**src/rtl/mcm_word_packer.sv**
```systemverilog
// Reads one MCM packet out of the byte RAM after a done pulse and packs each byte
// triple into two 12-bit orbit words written to the distributor while no LCB is busy.
module mcm_word_packer #(
    parameter int unsigned BYTES     = 24,
    parameter logic [9:0]  BASE_ADDR = 10'd512,
    parameter logic [9:0]  ADDR_STEP = 10'd1,
    parameter int unsigned RD_LAT    = 2
) (
    input  logic        clk,
    input  logic        reset,
    input  logic        iDone,
    input  logic [7:0]  iData,
    output logic [7:0]  oRdAddr,
    output logic        oRdEn,
    input  logic        iBusy,
    output logic [11:0] oData,
    output logic [9:0]  oAddr,
    output logic        oWren,
    output logic        oActive,
    output logic        oOverrun
);

    typedef enum logic [2:0] {IDLE, RD, CAP, WAITF, WR0, WR1} state_t;

    localparam logic [7:0] LAST_N = 8'(BYTES);
    localparam logic [7:0] LAT    = 8'(RD_LAT);

    state_t     state, state_nxt;
    logic [7:0] n;
    logic [7:0] lat_cnt;
    logic [7:0] q_r;
    logic [7:0] b0, b1, b2;
    logic [1:0] slot;
    logic       second;
    logic [9:0] word_addr;
    logic       capture;
    logic       last_wr;

    // q is registered locally, so a byte is taken one cycle after it is valid on iData
    assign capture = (state == CAP) && (lat_cnt == LAT);
    assign last_wr = (state == WR1) && (n == LAST_N);

    assign oRdEn   = (state == RD);
    assign oRdAddr = n;
    assign oWren   = (state == WR0) || (state == WR1);
    assign oActive = (state != IDLE) && !last_wr;

    always_comb begin
        state_nxt = state;
        case (state)
            IDLE:    if (iDone) state_nxt = RD;
            RD:      state_nxt = CAP;
            CAP:     if (capture) state_nxt = (slot == 2'd2) ? WAITF : RD;
            WAITF:   if (!iBusy) state_nxt = second ? WR1 : WR0;
            WR0:     state_nxt = WAITF;
            WR1:     state_nxt = (n == LAST_N) ? IDLE : RD;
            default: state_nxt = IDLE;
        endcase
    end

    always_ff @(posedge clk or negedge reset) begin
        if (!reset) begin
            state     <= IDLE;
            n         <= '0;
            lat_cnt   <= '0;
            q_r       <= '0;
            b0        <= '0;
            b1        <= '0;
            b2        <= '0;
            slot      <= '0;
            second    <= 1'b0;
            word_addr <= BASE_ADDR;
            oData     <= '0;
            oAddr     <= '0;
            oOverrun  <= 1'b0;
        end else begin
            state    <= state_nxt;
            q_r      <= iData;
            // a done that lands while any packet work is pending (final WR1 included) is dropped
            oOverrun <= iDone && (state != IDLE);
            case (state)
                IDLE: begin
                    if (iDone) begin
                        n         <= '0;
                        slot      <= '0;
                        second    <= 1'b0;
                        word_addr <= BASE_ADDR;
                    end
                end
                RD: lat_cnt <= '0;
                CAP: begin
                    if (capture) begin
                        case (slot)
                            2'd0:    b0 <= q_r;
                            2'd1:    b1 <= q_r;
                            default: b2 <= q_r;
                        endcase
                        n    <= n + 8'd1;
                        slot <= (slot == 2'd2) ? 2'd0 : slot + 2'd1;
                    end else begin
                        lat_cnt <= lat_cnt + 8'd1;
                    end
                end
                WAITF: begin
                    if (!iBusy) begin
                        oAddr     <= word_addr;
                        word_addr <= word_addr + ADDR_STEP;
                        oData     <= second ? {b1[3:0], b2} : {b0, b1[7:4]};
                    end
                end
                WR0:     second <= 1'b1;
                WR1:     second <= 1'b0;
                default: ;
            endcase
        end
    end

endmodule

```
**config.mk**
```make
export PLATFORM = ihp-sg13g2
export DESIGN_NAME = mcm_word_packer
export DESIGN_NICKNAME = d
export VERILOG_FILES = /design/src/rtl/mcm_word_packer.sv
export SDC_FILE = /design/constraint.sdc
export NUM_CORES = 1
export LEC_CHECK = 0
export ABC_CLOCK_PERIOD_IN_PS = 1300
export BUFFER_PORTS_ARGS = -buffer_cell sg13g2_buf_2
export CORE_MARGIN = 25
export CORE_UTILIZATION = 45
export DETAILED_ROUTE_END_ITERATION = 12
export GPL_TIMING_DRIVEN = 0
export PLACE_DENSITY = 0.66
export SYNTH_ARGS = -nofsm -noshare
export SYNTH_HDL_FRONTEND = slang
export SYNTH_SLANG_ARGS = --single-unit
```
**constraint.sdc**
```tcl
create_clock -name clk -period 1.3 [get_ports clk]
set_clock_uncertainty 0.05 [all_clocks]
set_input_delay 0.065 -clock clk [delete_from_list [all_inputs] [get_ports clk]]
set_output_delay 0.065 -clock clk [all_outputs]
set_load 0.02 [all_outputs]
```
Yosys cells after proc, flatten, opt, wreduce, memory -nomap -nowiden
Index checks and enable logic that the tools add are counted.

storage, ports and cells
  register bits = 87

cells by class
  reduce and logical (&&, ||, !) cells = 23
  add/subtract/negate cells = 4
  bitwise logic cells = 2
  multiplexer cells = 22
  equality and inequality tests = 13

operators by type and width
  kind                                                  count
  case mux 8 bit (2 select lines)                       2
  two-way mux 8 bit                                     3
  two-way mux 10 bit                                    2
  case mux 10 bit (2 select lines)                      1
  case mux 3 bit (6 select lines)                       1
  AND reduction 3 bit                                   6
  adder 8 x 1 -> 8 bit (second input constant)          2
  two-way mux 12 bit                                    1
  adder 10 x 1 -> 10 bit (second input constant)        1
  two-way mux 3 bit                                     3
  equality test 8 x 2 -> 1 bit (second input constant)  1
  equality test 8 x 5 -> 1 bit (second input constant)  1
  two-way mux 2 bit                                     4
  inequality test 2 bit (second input constant)         4
  equality test 3 x 2 -> 1 bit (second input constant)  2
  equality test 3 bit (second input constant)           2
  AND reduction 2 bit                                   3
  nonzero test 2 bit                                    3
  nonzero test 3 bit                                    2
  logical AND 1 bit                                     4
  case mux 2 bit (2 select lines)                       1
  equality test 3 x 1 -> 1 bit (second input constant)  1
  logical NOT 3 bit                                     1
  two-way mux 1 bit                                     3
  other kinds (9)                                       10

Longest topological paths before layout
Gate-level depths: netlist of the first run.

  depth in word-level cells = 4
  gate-level depth with buffers = 7
  mapped depth without buffers = 5

Worst setup path after synthesis of the first run
OpenSTA, ideal clock, no wires.

  path type = register to register
  from = register state[0]
  to = register b1[0]
  stages on the path, launching flop included = 8
  library setup time = 118 ps
  buffers on the path = 2
  required time = 1132 ps
  period minus slack after synthesis = 1227 ps
  arrival time = 1059 ps
  slack = 73 ps
  path through = dfrbpq_1 or2_1 or2_1 buf_2 nor4_2 nand3b_1 buf_4 mux2_1

between the ends
  word-level cells in the longest chain between the ends = 3

ends and longest elaborated chain
  element                                 RTL line  text
  start, declared                         28        state_t state, state_nxt;
  start signal, assigned                  77        state <= state_nxt;
  equality test 3 x 2 -> 1 bit *          40, 81
  logical AND 1 bit                       40        assign capture = (state == CAP) && (lat_cnt == LAT);
  AND reduction 3 bit (no source line) *  -
  end signal, assigned                    95        2'd1: b1 <= q_r;
  end, declared                           32        logic [7:0] b0, b1, b2;

Every way passes the cells marked *; elsewhere a longest branch is shown, timed or not.
A chain may end at the register's enable or synchronous reset.

Worst setup path in the final report of the first run
  from = register state[2]
  to = register b1[4]

Same word-level chain as after synthesis.

==> key figures, run 1 <==
Synthesis
  – Yosys reg bits: 87
  – Yosys warning total: 1
  – Synth Flop Type: dfrbpq_1
  – Post-synthesis sequential area ratio: 62.5%
  – Cells after synthesis: 341
  – Largest cells by area after synthesis: dfrbpq_1 62%, mux2_1 7.4%, nand2_1 4.1%
  – Largest area contributor in the netlist: dfrbpq_1
  – Syn nets: 353
  – Mapped cell area: 6820 sq um
  – Unique masters post-synth: 28
  – Avg Inst Size Synth: 20.0 sq um
  – Top cell type's share of synthesized area: 62.5%

Detailed routing
  – Metal3 wire length: 5420 microns
  – Routed wire length: 12,400 microns
  – DR top layer: Metal5
  – Final ANT Viol Nets: 0
  – Vias: 2,793
  – DR pass1 iterations: 4
  – Metal4 Wirelength: 60 microns
  – Drt via density: 5.92
  – Initial drt markers: 99
  – DRT Metal2 WL: 6860 microns
  – # DRC: 0
  – Drt wl/cell: 26.2 microns

STA
  – Final worst slack: -3.46 ps
  – Tmin final: 1300 ps
  – Pins over their fanout limit: 1
  – Max Clk Rate: 0.767 GHz
  – Final Hold Vio Count: 0
  – Fraction of the cycle the final worst path needs: 100%
  – Max_slew headroom: 89.6%
  – Worst Tran Pin Value: 262 ps
  – RSZ-0062 raised after global routing: true
  – Final setup fails: 1
  – Final Max Tran Viols: 0

Placement
  – Number of I/O port buffers: 45
  – Inst Count DP: 414
  – DPL Wire Length: 8820 microns
  – Post-Place Cell Area: 7440 sq um
  – GPL Wtd Cong: 0.479

Global routing
  – Initial antenna violation count: 0
  – First-pass GRT wire length: 19,600 microns
  – Total gr overflow: 0
  – Largest net degree at the start of global routing: 17
  – GRT Resource Usage Total: 5.64%
  – Vias in the first global route: 2,913

Layout
  – Fraction of final layout cells sized beyond drive strength 1: 21.0%
  – Filler cell count: 785
  – Design Area, Final: 8410 sq um
  – Area Overhead vs Synth: 23.2%
  – Cell Count, Final, Fillers Out: 472
  – Diodes inserted: 0
  – Final nets: 477

Power and ir drop
  – Internal Pwr Total: 6.44 mW
  – PD cells: 1010 nW/um^2
  – LEAKAGE: 452 nW
  – Psw: 2.04 mW
  – Max VDD drop: 16,000 uV
  – Sw Share: 24.0%
  – Seq pwr share: 57.4%
  – Clk pwr share: 19.2%
  – Combinational share of power: 23.4%
  – Design Power: 8.48 mW

Clocking
  – CTS Buf Count: 17
  – Clk pin slew, worst setup/hold paths: 40 ps
  – Root buf cell: buf_4
  – CTS tree: done
  – # H-tree levels: 4
  – Clk buf depth: 2
  – CTS sink cnt: 87
  – Clock latency on the worst-skew pair: 330 ps

Worst hold path
  – Hold WC Path Type: in -> reg

Status
  – Status: finished with violations
  – Failing checks: max-fanout violations, negative setup slack

Critical path
  – Worst Path Required: 1460 ps
  – Register-to-register setup slack: -3 ps
  – Setup crit start kind: flop
  – CP arrival: 1470 ps
  – Setup crit end kind: flop
  – Critical Path Fanout Max: 8
  – Worst setup path class: reg -> reg

Job
  – Maxcap violations: 0

Floorplanning
  – Tapcells: 0
  – Die Y: 173 microns
  – FP Rows: 32
  – Core area: 14,800 sq um
  – Initial core utilization: 46.1%
  – Die area: 30,000 sq um
  – Die X: 173 microns
  – # IOs: 46
## registers in the layout, indices dropped and copies added, names as in the netlist
signal and cells:
oRdAddr 8, oData 12, word_addr 10, b0 8
oAddr 10, second 1, oOverrun 1, q_r 8
lat_cnt 8, slot 2, state 3, b1 8
b2 8
## layer usage
layer | global-route usage (%) | vias to the layer above
Metal2 | 14.4 | 1287
Metal4 | 0 | 2
Metal3 | 8.80 | 21
Metal5 | 0 | -
Metal1 | - | 1483
## cells in the mapped netlist, types with 3 or more instances
library cell	count
inv_1	13
a21oi_1	16
xor2_1	7
nand2_1	39
xnor2_1	13
mux2_1	28
nor2b_1	15
nor4_1	6
buf_1	11
nand4_1	7
dfrbpq_1	87
nor3_1	8
nor2_1	29
or2_1	4
and2_1	4
nand2b_1	3
nand3_1	8
o21ai_1	29
## critical path, cell delays in order, from the launching register on
cell	delay, ps
dfrbpq_2	220
or2_1	130
or2_2	140
nor4_2	180
nand3b_1	130
buf_4	110
buf_16	80
mux2_1	130
## power by group through the flow
stage	Clock, mW	Sequential [mW]	Combinational, mW
detailed placement	0	4.89	1.81
CTS	1.66	4.87	1.90
global route	1.76	4.93	2.22
floorplan	0	4.95	1.06
global placement	0	4.88	1.71
finish	1.63	4.87	1.99
## repair_timing
| item | in CTS | in global routing |
|---|---|---|
| hold buffers | 10 | 0 |
| endpoints found under the hold margin | 16 | 0 |
| pin swaps | 7 | 15 |
| endpoints found under the setup margin | 47 | 47 |
| gates resized for setup | 18 | 17 |
| setup buffers | 8 | 16 |
## cells by family after synthesis
kind of cell    after synthesis  synth area share (%)
compound gates               48                  6.51
xor+xnor                     20                  4.25
buf+inv                      27                  2.69
flops                        87                  62.5
mux                          28                  7.44
simple gates                131                  16.6
## metrics by stage
step	setup WS (ps)	hold WS, ps	TNS (ps)	util (%)
after floorplan	73.0	47.2	0	-
final	-3.46	143	-3.46	56.8
after global routing	-54.5	117	-630	56.8
after CTS	-10.3	128	-10.3	55.3
after global placement	-140	106	-13290	48.8
after detailed placement	-295	106	-7540	50.2
## layout by cell type, fill, tap and decap left out, types with 8 or more instances in the layout
cell type / synthesis / routed
xnor2_1: 13 / 13
a21oi_1: 16 / 15
buf_2: 2 / 50
mux2_1: 28 / 28
buf_8: 0 / 18
nor2b_1: 15 / 13
inv_1: 13 / 19
dlygate4sd3_1: 0 / 10
nand3_1: 8 / 8
nor2_1: 29 / 29
o21ai_1: 29 / 29
buf_1: 11 / 51
dfrbpq_1: 87 / 82
nand2_1: 39 / 38
## worst paths after layout
check,startpoint,to,cells after the start
setup / recovery,state[2],b1[4],7
min in group asynchronous,reset,slot[0],3
hold / removal,iData[4],q_r[4],2
max in group asynchronous,reset,b2[1],5
setup reg to reg,state[2],b1[4],7
hold reg to reg,oData[11],oData[11],2
## area by class of cell
cell class / instances / area (sq um) / share of cell area, %
clock buffers: 17 / 392 / 4.66
multi-input cells: 227 / 2470 / 29.3
clock inverters: 9 / 49.0 / 0.583
plain buffers: 12 / 98.0 / 1.17
flip-flops and latches: 87 / 4270 / 50.8
inverters: 13 / 76.2 / 0.906
repair buffers: 107 / 1050 / 12.5
Power figures use the tool's default switching activity.
==> run 2, diff against run 1 <==
==> config.mk (replaced) <==
export PLATFORM = ihp-sg13g2
export DESIGN_NAME = mcm_word_packer
export DESIGN_NICKNAME = d
export VERILOG_FILES = /design/src/rtl/mcm_word_packer.sv
export SDC_FILE = /design/constraint.sdc
export NUM_CORES = 1
export LEC_CHECK = 0
export BUFFER_PORTS_ARGS = -buffer_cell sg13g2_buf_2
export CORE_MARGIN = 25
export CORE_UTILIZATION = 52
export DETAILED_ROUTE_END_ITERATION = 12
export GPL_TIMING_DRIVEN = 0
export PLACE_DENSITY = 0.75
export SYNTH_ARGS = -nofsm -noshare
export SYNTH_HDL_FRONTEND = slang
export SYNTH_SLANG_ARGS = --single-unit
==> run 2 against run 1 <==
The run still ends with max-fanout violations, negative setup slack unresolved. Critical path depth is 1 higher. Clock power about the same. Register-to-register slack about the same. Count of clock-buffer cells in the layout unchanged. Sequential cell count is the same. Global-route usage is 0.70 points higher. Routed wire length barely moved. Total power rose by 0.91%. First-iteration DRC count is 61% higher. Sequential power about the same.
==> key figures, run 2 (synthesis results as in run 1) <==
Clocking
  – CTS sink cnt: 87
  – Clk buf depth: 2
  – CTS Buf Count: 17
  – CTS tree: done
  – Clock latency on the worst-skew pair: 330 ps
  – Root buf cell: buf_4
  – # H-tree levels: 4
  – Clk pin slew, worst setup/hold paths: 30 ps

STA
  – Final worst slack: -9.67 ps
  – Worst Tran Pin Value: 282 ps
  – Final Hold Vio Count: 0
  – Final setup fails: 8
  – Setup_tns: -30.7 ps
  – Pins over their fanout limit: 1
  – Final Max Tran Viols: 0
  – Max Clk Rate: 0.764 GHz
  – Tmin final: 1310 ps
  – Max_slew headroom: 88.7%
  – Fraction of the cycle the final worst path needs: 101%
  – RSZ-0062 raised after global routing: true

Detailed routing
  – Vias: 2,825
  – Routed wire length: 12,400 microns
  – DR pass1 iterations: 4
  – Final ANT Viol Nets: 0
  – # DRC: 0
  – Drt wl/cell: 26.0 microns
  – Initial drt markers: 159
  – Drt via density: 5.93

Layout
  – Most frequent cells in the layout: 83 x dfrbpq_1, 52 x buf_2, 51 x buf_1, 38 x nand2_1
  – Filler cell count: 571
  – Top reg by flops: oData
  – Diodes inserted: 0
  – Core Util, Final: 67.9%
  – Final nets: 481
  – Area Overhead vs Synth: 24.1%
  – Fraction of final layout cells sized beyond drive strength 1: 21.2%
  – Largest registers: oData: 12 flops, oAddr: 10 flops, word_addr: 10 flops
  – Most common cell after layout, fill and taps aside: dfrbpq_1
  – Max reg flops: 12

Floorplanning
  – Initial core utilization: 54.7%
  – # IOs: 46
  – Die area: 27,100 sq um
  – Tapcells: 0
  – Die Y: 165 microns
  – Die X: 165 microns
  – Core area: 12,500 sq um
  – FP Rows: 29

Global routing
  – Metal3 usage: 10.1%
  – Vias in the first global route: 3,004
  – Largest net degree at the start of global routing: 17
  – Global route hottest layer: Metal2
  – First-pass GRT wire length: 19,200 microns
  – Total gr overflow: 0
  – GRT Resource Usage Total: 6.34%
  – Metal2 Use GR: 15.7%
  – Initial antenna violation count: 0
  – Metal4 Usage GRT: 0.136%

Placement
  – DPL Wire Length: 8630 microns
  – DP Worst Slack: -287 ps
  – GPL Wtd Cong: 0.513
  – Number of I/O port buffers: 45

Critical path
  – Reg2reg start: state[2]
  – CP arrival: 1470 ps
  – Setup crit end kind: flop
  – R2r endpoint: b1[4]
  – Critical Path Fanout Max: 8
  – Worst Path Required: 1460 ps
  – Register-to-register setup slack: -10 ps
  – Worst r2r path cells: 8
  – Setup crit start kind: flop
  – Worst setup path class: reg -> reg

Worst hold path
  – Hold path cells: 2
  – Hold Crit Start: iData[4]
  – Hold Crit Endpoint: q_r[4]
  – Hold WC Path Type: in -> reg

Status
  – Failing checks: max-fanout violations, negative setup slack
  – Status: finished with violations

Job
  – Maxcap violations: 0

Power and ir drop
  – Max VDD drop: 9820 uV
  – PD cells: 1010 nW/um^2
  – LEAKAGE: 310 nW
-- run 2: how the worst max path moves through the flow --
stage / start / endpoint / slack, ps
2_1_floorplan: state[0] / b1[0] / 70
3_3_place_gp: reset / oData[7] / -110
3_5_place_dp: state[0] / b1[4] / -290
4_1_cts: state[2] / word_addr[8] / -20
5_1_grt: state[2] / b1[4] / -90
6_report: state[2] / b1[4] / -10
-- run 2: layer usage --
metal   vias up  routed length [microns]
Metal1     1493                        -
Metal3       51                     5500
Metal2     1281                     6630
Metal4        0                      240
Metal5        -                        0
-- run 2: layout make-up --
class                      instances  area (sq um)  area share [%]
sequential                        87          4270            50.4
clock inverter                     9          49.0           0.579
multi-input combinational        227          2470            29.2
inverter                          13          76.2           0.900
timing repair buffer             110          1080            12.8
buffer                            13           125            1.48
clock buffer                      17           392            4.63
-- run 2: where the power goes --
group | internal [mW] | switching (mW)
Sequential | 4.59 | 0.291
Combinational | 0.952 | 1.10
Clock | 0.948 | 0.683
Total | 6.49 | 2.07
-- run 2: critical path, stage by stage, from the launching register on --
cell	delay (ps)
dfrbpq_2	210
or2_1	120
or2_1	120
buf_8	90
nor4_2	160
nand3b_1	120
buf_4	110
buf_16	80
mux2_1	130
-- run 2: stage by stage --
| step | total power, mW | instance area (sq um) | std cells | hold WS [ps] |
|---|---|---|---|---|
| detailed placement | 6.69 | 7430 | 413 | 106 |
| CTS | 8.42 | 8170 | 456 | 132 |
| finish | 8.56 | 8470 | 476 | 145 |
| floorplan | 6.02 | 6820 | 341 | 47.2 |
| global placement | 6.57 | 7230 | 386 | 107 |
| global route | 8.98 | 8470 | 476 | 119 |
-- run 2: repair_timing --
action / in CTS / in global routing
endpoints found under the setup margin: 48 / 50
hold buffers: 10 / 0
setup buffers: 7 / 21
pin swaps: 5 / 10
hold endpoints to repair: 15 / 0
gates resized for setup: 18 / 23
==> run 3, diff against run 2 <==
--- a/config.mk
+++ b/config.mk
@@ -7,10 +7,11 @@
 export LEC_CHECK = 0
 export BUFFER_PORTS_ARGS = -buffer_cell sg13g2_buf_2
 export CORE_MARGIN = 25
-export CORE_UTILIZATION = 52
+export CORE_UTILIZATION = 27
 export DETAILED_ROUTE_END_ITERATION = 12
 export GPL_TIMING_DRIVEN = 0
-export PLACE_DENSITY = 0.75
+export PLACE_DENSITY = 0.42
+export SKIP_CTS_REPAIR_TIMING = 1
 export SYNTH_ARGS = -nofsm -noshare
 export SYNTH_HDL_FRONTEND = slang
 export SYNTH_SLANG_ARGS = --single-unit
==> run 3 against run 2 <==
The flow finishes with violations (max-fanout violations). Final area grew 3.8%. Register-to-register slack is essentially flat. Sequential cell count is the same. Critical path depth shrank 1. Via count shrank 2.1%. Total power grew 13%. Fmax grew 1.1%. Sequential share of layout area shrank 1.8 points. Utilization shrank 32 points. Routed wire length grew 12%. Die area grew 61%.
==> key figures, run 3 (synthesis results as in run 1) <==
Clocking
  – # H-tree levels: 4
  – CTS tree: done
  – Clk pin slew, worst setup/hold paths: 30 ps
  – Clock latency on the worst-skew pair: 310 ps
  – CTS sink cnt: 87
  – Root buf cell: buf_8
  – CTS Buf Count: 17
  – Clk buf depth: 2

Placement
  – GPL Wtd Cong: 0.482
  – Number of I/O port buffers: 45
  – DP Worst Slack: -319 ps
  – DPL Wire Length: 10,100 microns

Detailed routing
  – DR pass1 iterations: 4
  – Routed wire length: 13,900 microns
  – Metal4 Wirelength: 33 microns
  – Drt via density: 5.85
  – Vias: 2,767
  – # DRC: 0
  – Final ANT Viol Nets: 0
  – Metal3 wire length: 6720 microns
  – DRT Metal2 WL: 7140 microns
  – Drt wl/cell: 29.4 microns
  – Initial drt markers: 124

STA
  – Pins over their fanout limit: 1
  – Worst Tran Pin Value: 263 ps
  – Final Hold Vio Count: 0
  – RSZ-0062 raised after global routing: true
  – Final worst slack: 4.22 ps
  – Fraction of the cycle the final worst path needs: 99.7%
  – Max_slew headroom: 89.5%
  – Final setup fails: 0
  – Max Clk Rate: 0.772 GHz
  – Worst hold slack: 90.4 ps
  – Final Max Tran Viols: 0
  – Tmin final: 1300 ps
  – Setup_tns: 0 ps

Power and ir drop
  – Max VDD drop: 13,900 uV
  – LEAKAGE: 1040 nW
  – PD cells: 1100 nW/um^2
  – Design Power: 9.67 mW

Layout
  – Top reg by flops: oData
  – Core Util, Final: 35.8%
  – Final nets: 478
  – Area Overhead vs Synth: 28.8%
  – Most common cell after layout, fill and taps aside: dfrbpq_1
  – Diodes inserted: 0
  – Max reg flops: 12
  – Most frequent cells in the layout: 81 x dfrbpq_1, 50 x buf_2, 50 x buf_1, 35 x nand2_1
  – Largest registers: oData: 12 flops, oAddr: 10 flops, word_addr: 10 flops
  – Fraction of final layout cells sized beyond drive strength 1: 21.8%

Global routing
  – GRT Resource Usage Total: 4.29%
  – Vias in the first global route: 2,984
  – Initial antenna violation count: 0
  – Largest net degree at the start of global routing: 17
  – Total gr overflow: 0
  – First-pass GRT wire length: 20,800 microns

Critical path
  – Reg2reg start: lat_cnt[7]
  – CP arrival: 1420 ps
  – R2r endpoint: oRdAddr[0]
  – Setup crit end kind: flop
  – Worst setup path class: reg -> reg
  – Worst r2r path cells: 7
  – Register-to-register setup slack: 4 ps
  – Critical Path Fanout Max: 5
  – Setup crit start kind: flop
  – Worst Path Required: 1420 ps

Floorplanning
  – Die X: 209 microns
  – Core area: 24,500 sq um
  – # IOs: 46
  – Die area: 43,700 sq um
  – Initial core utilization: 27.8%
  – Tapcells: 0
  – FP Rows: 41
  – Die Y: 209 microns

Worst hold path
  – Hold WC Path Type: in -> async

Status
  – Failing checks: max-fanout violations
  – Status: finished with violations

Job
  – Maxcap violations: 0
==> run 3: routing by layer <==
layer / vias up / share of wire, % / global-route usage (%)
Metal1: 1488 / - / -
Metal2: 1269 / 51 / 9.78
Metal3: 10 / 48 / 7.56
Metal4: 0 / 0.24 / 0
Metal5: - / 0 / 0
==> run 3: critical path, stage by stage (launching register included) <==
cell and delay, ps:
dfrbpq_1 180, or4_1 260, nor4_2 150, buf_2 130, buf_1 90, a21oi_2 110
buf_1 100, mux2_1 110
==> run 3: area by class of cell <==
type	count	area (sq um)
multi-input combinational	227	2460
clock inverter	9	49.0
clock buffer	17	749
sequential	87	4270
timing repair buffer	108	1080
buffer	12	99.8
fill	1573	15800
inverter	13	76.2
==> run 3: power breakdown <==
group	internal, mW	switching [mW]	total [mW]
combinational	0.958	1.11	2.07
sequential	4.59	0.284	4.88
clock	1.86	0.867	2.73
==> run 3: stage by stage <==
stage,cells,instance area (sq um)
CTS,439,8230
global route,473,8790
detailed placement,413,7430
floorplan,341,6820
global placement,386,7230
finish,473,8790
==> run 3: how the worst max path moves through the flow <==
stage,endpoint,slack (ps),startpoint
global route,b1[7],-90,state[2]
CTS,b1[7],-320,state[2]
finish,oRdAddr[0],4,lat_cnt[7]
detailed placement,oAddr[7],-320,state[0]
floorplan,b1[0],70,state[0]
global placement,b1[0],-230,reset
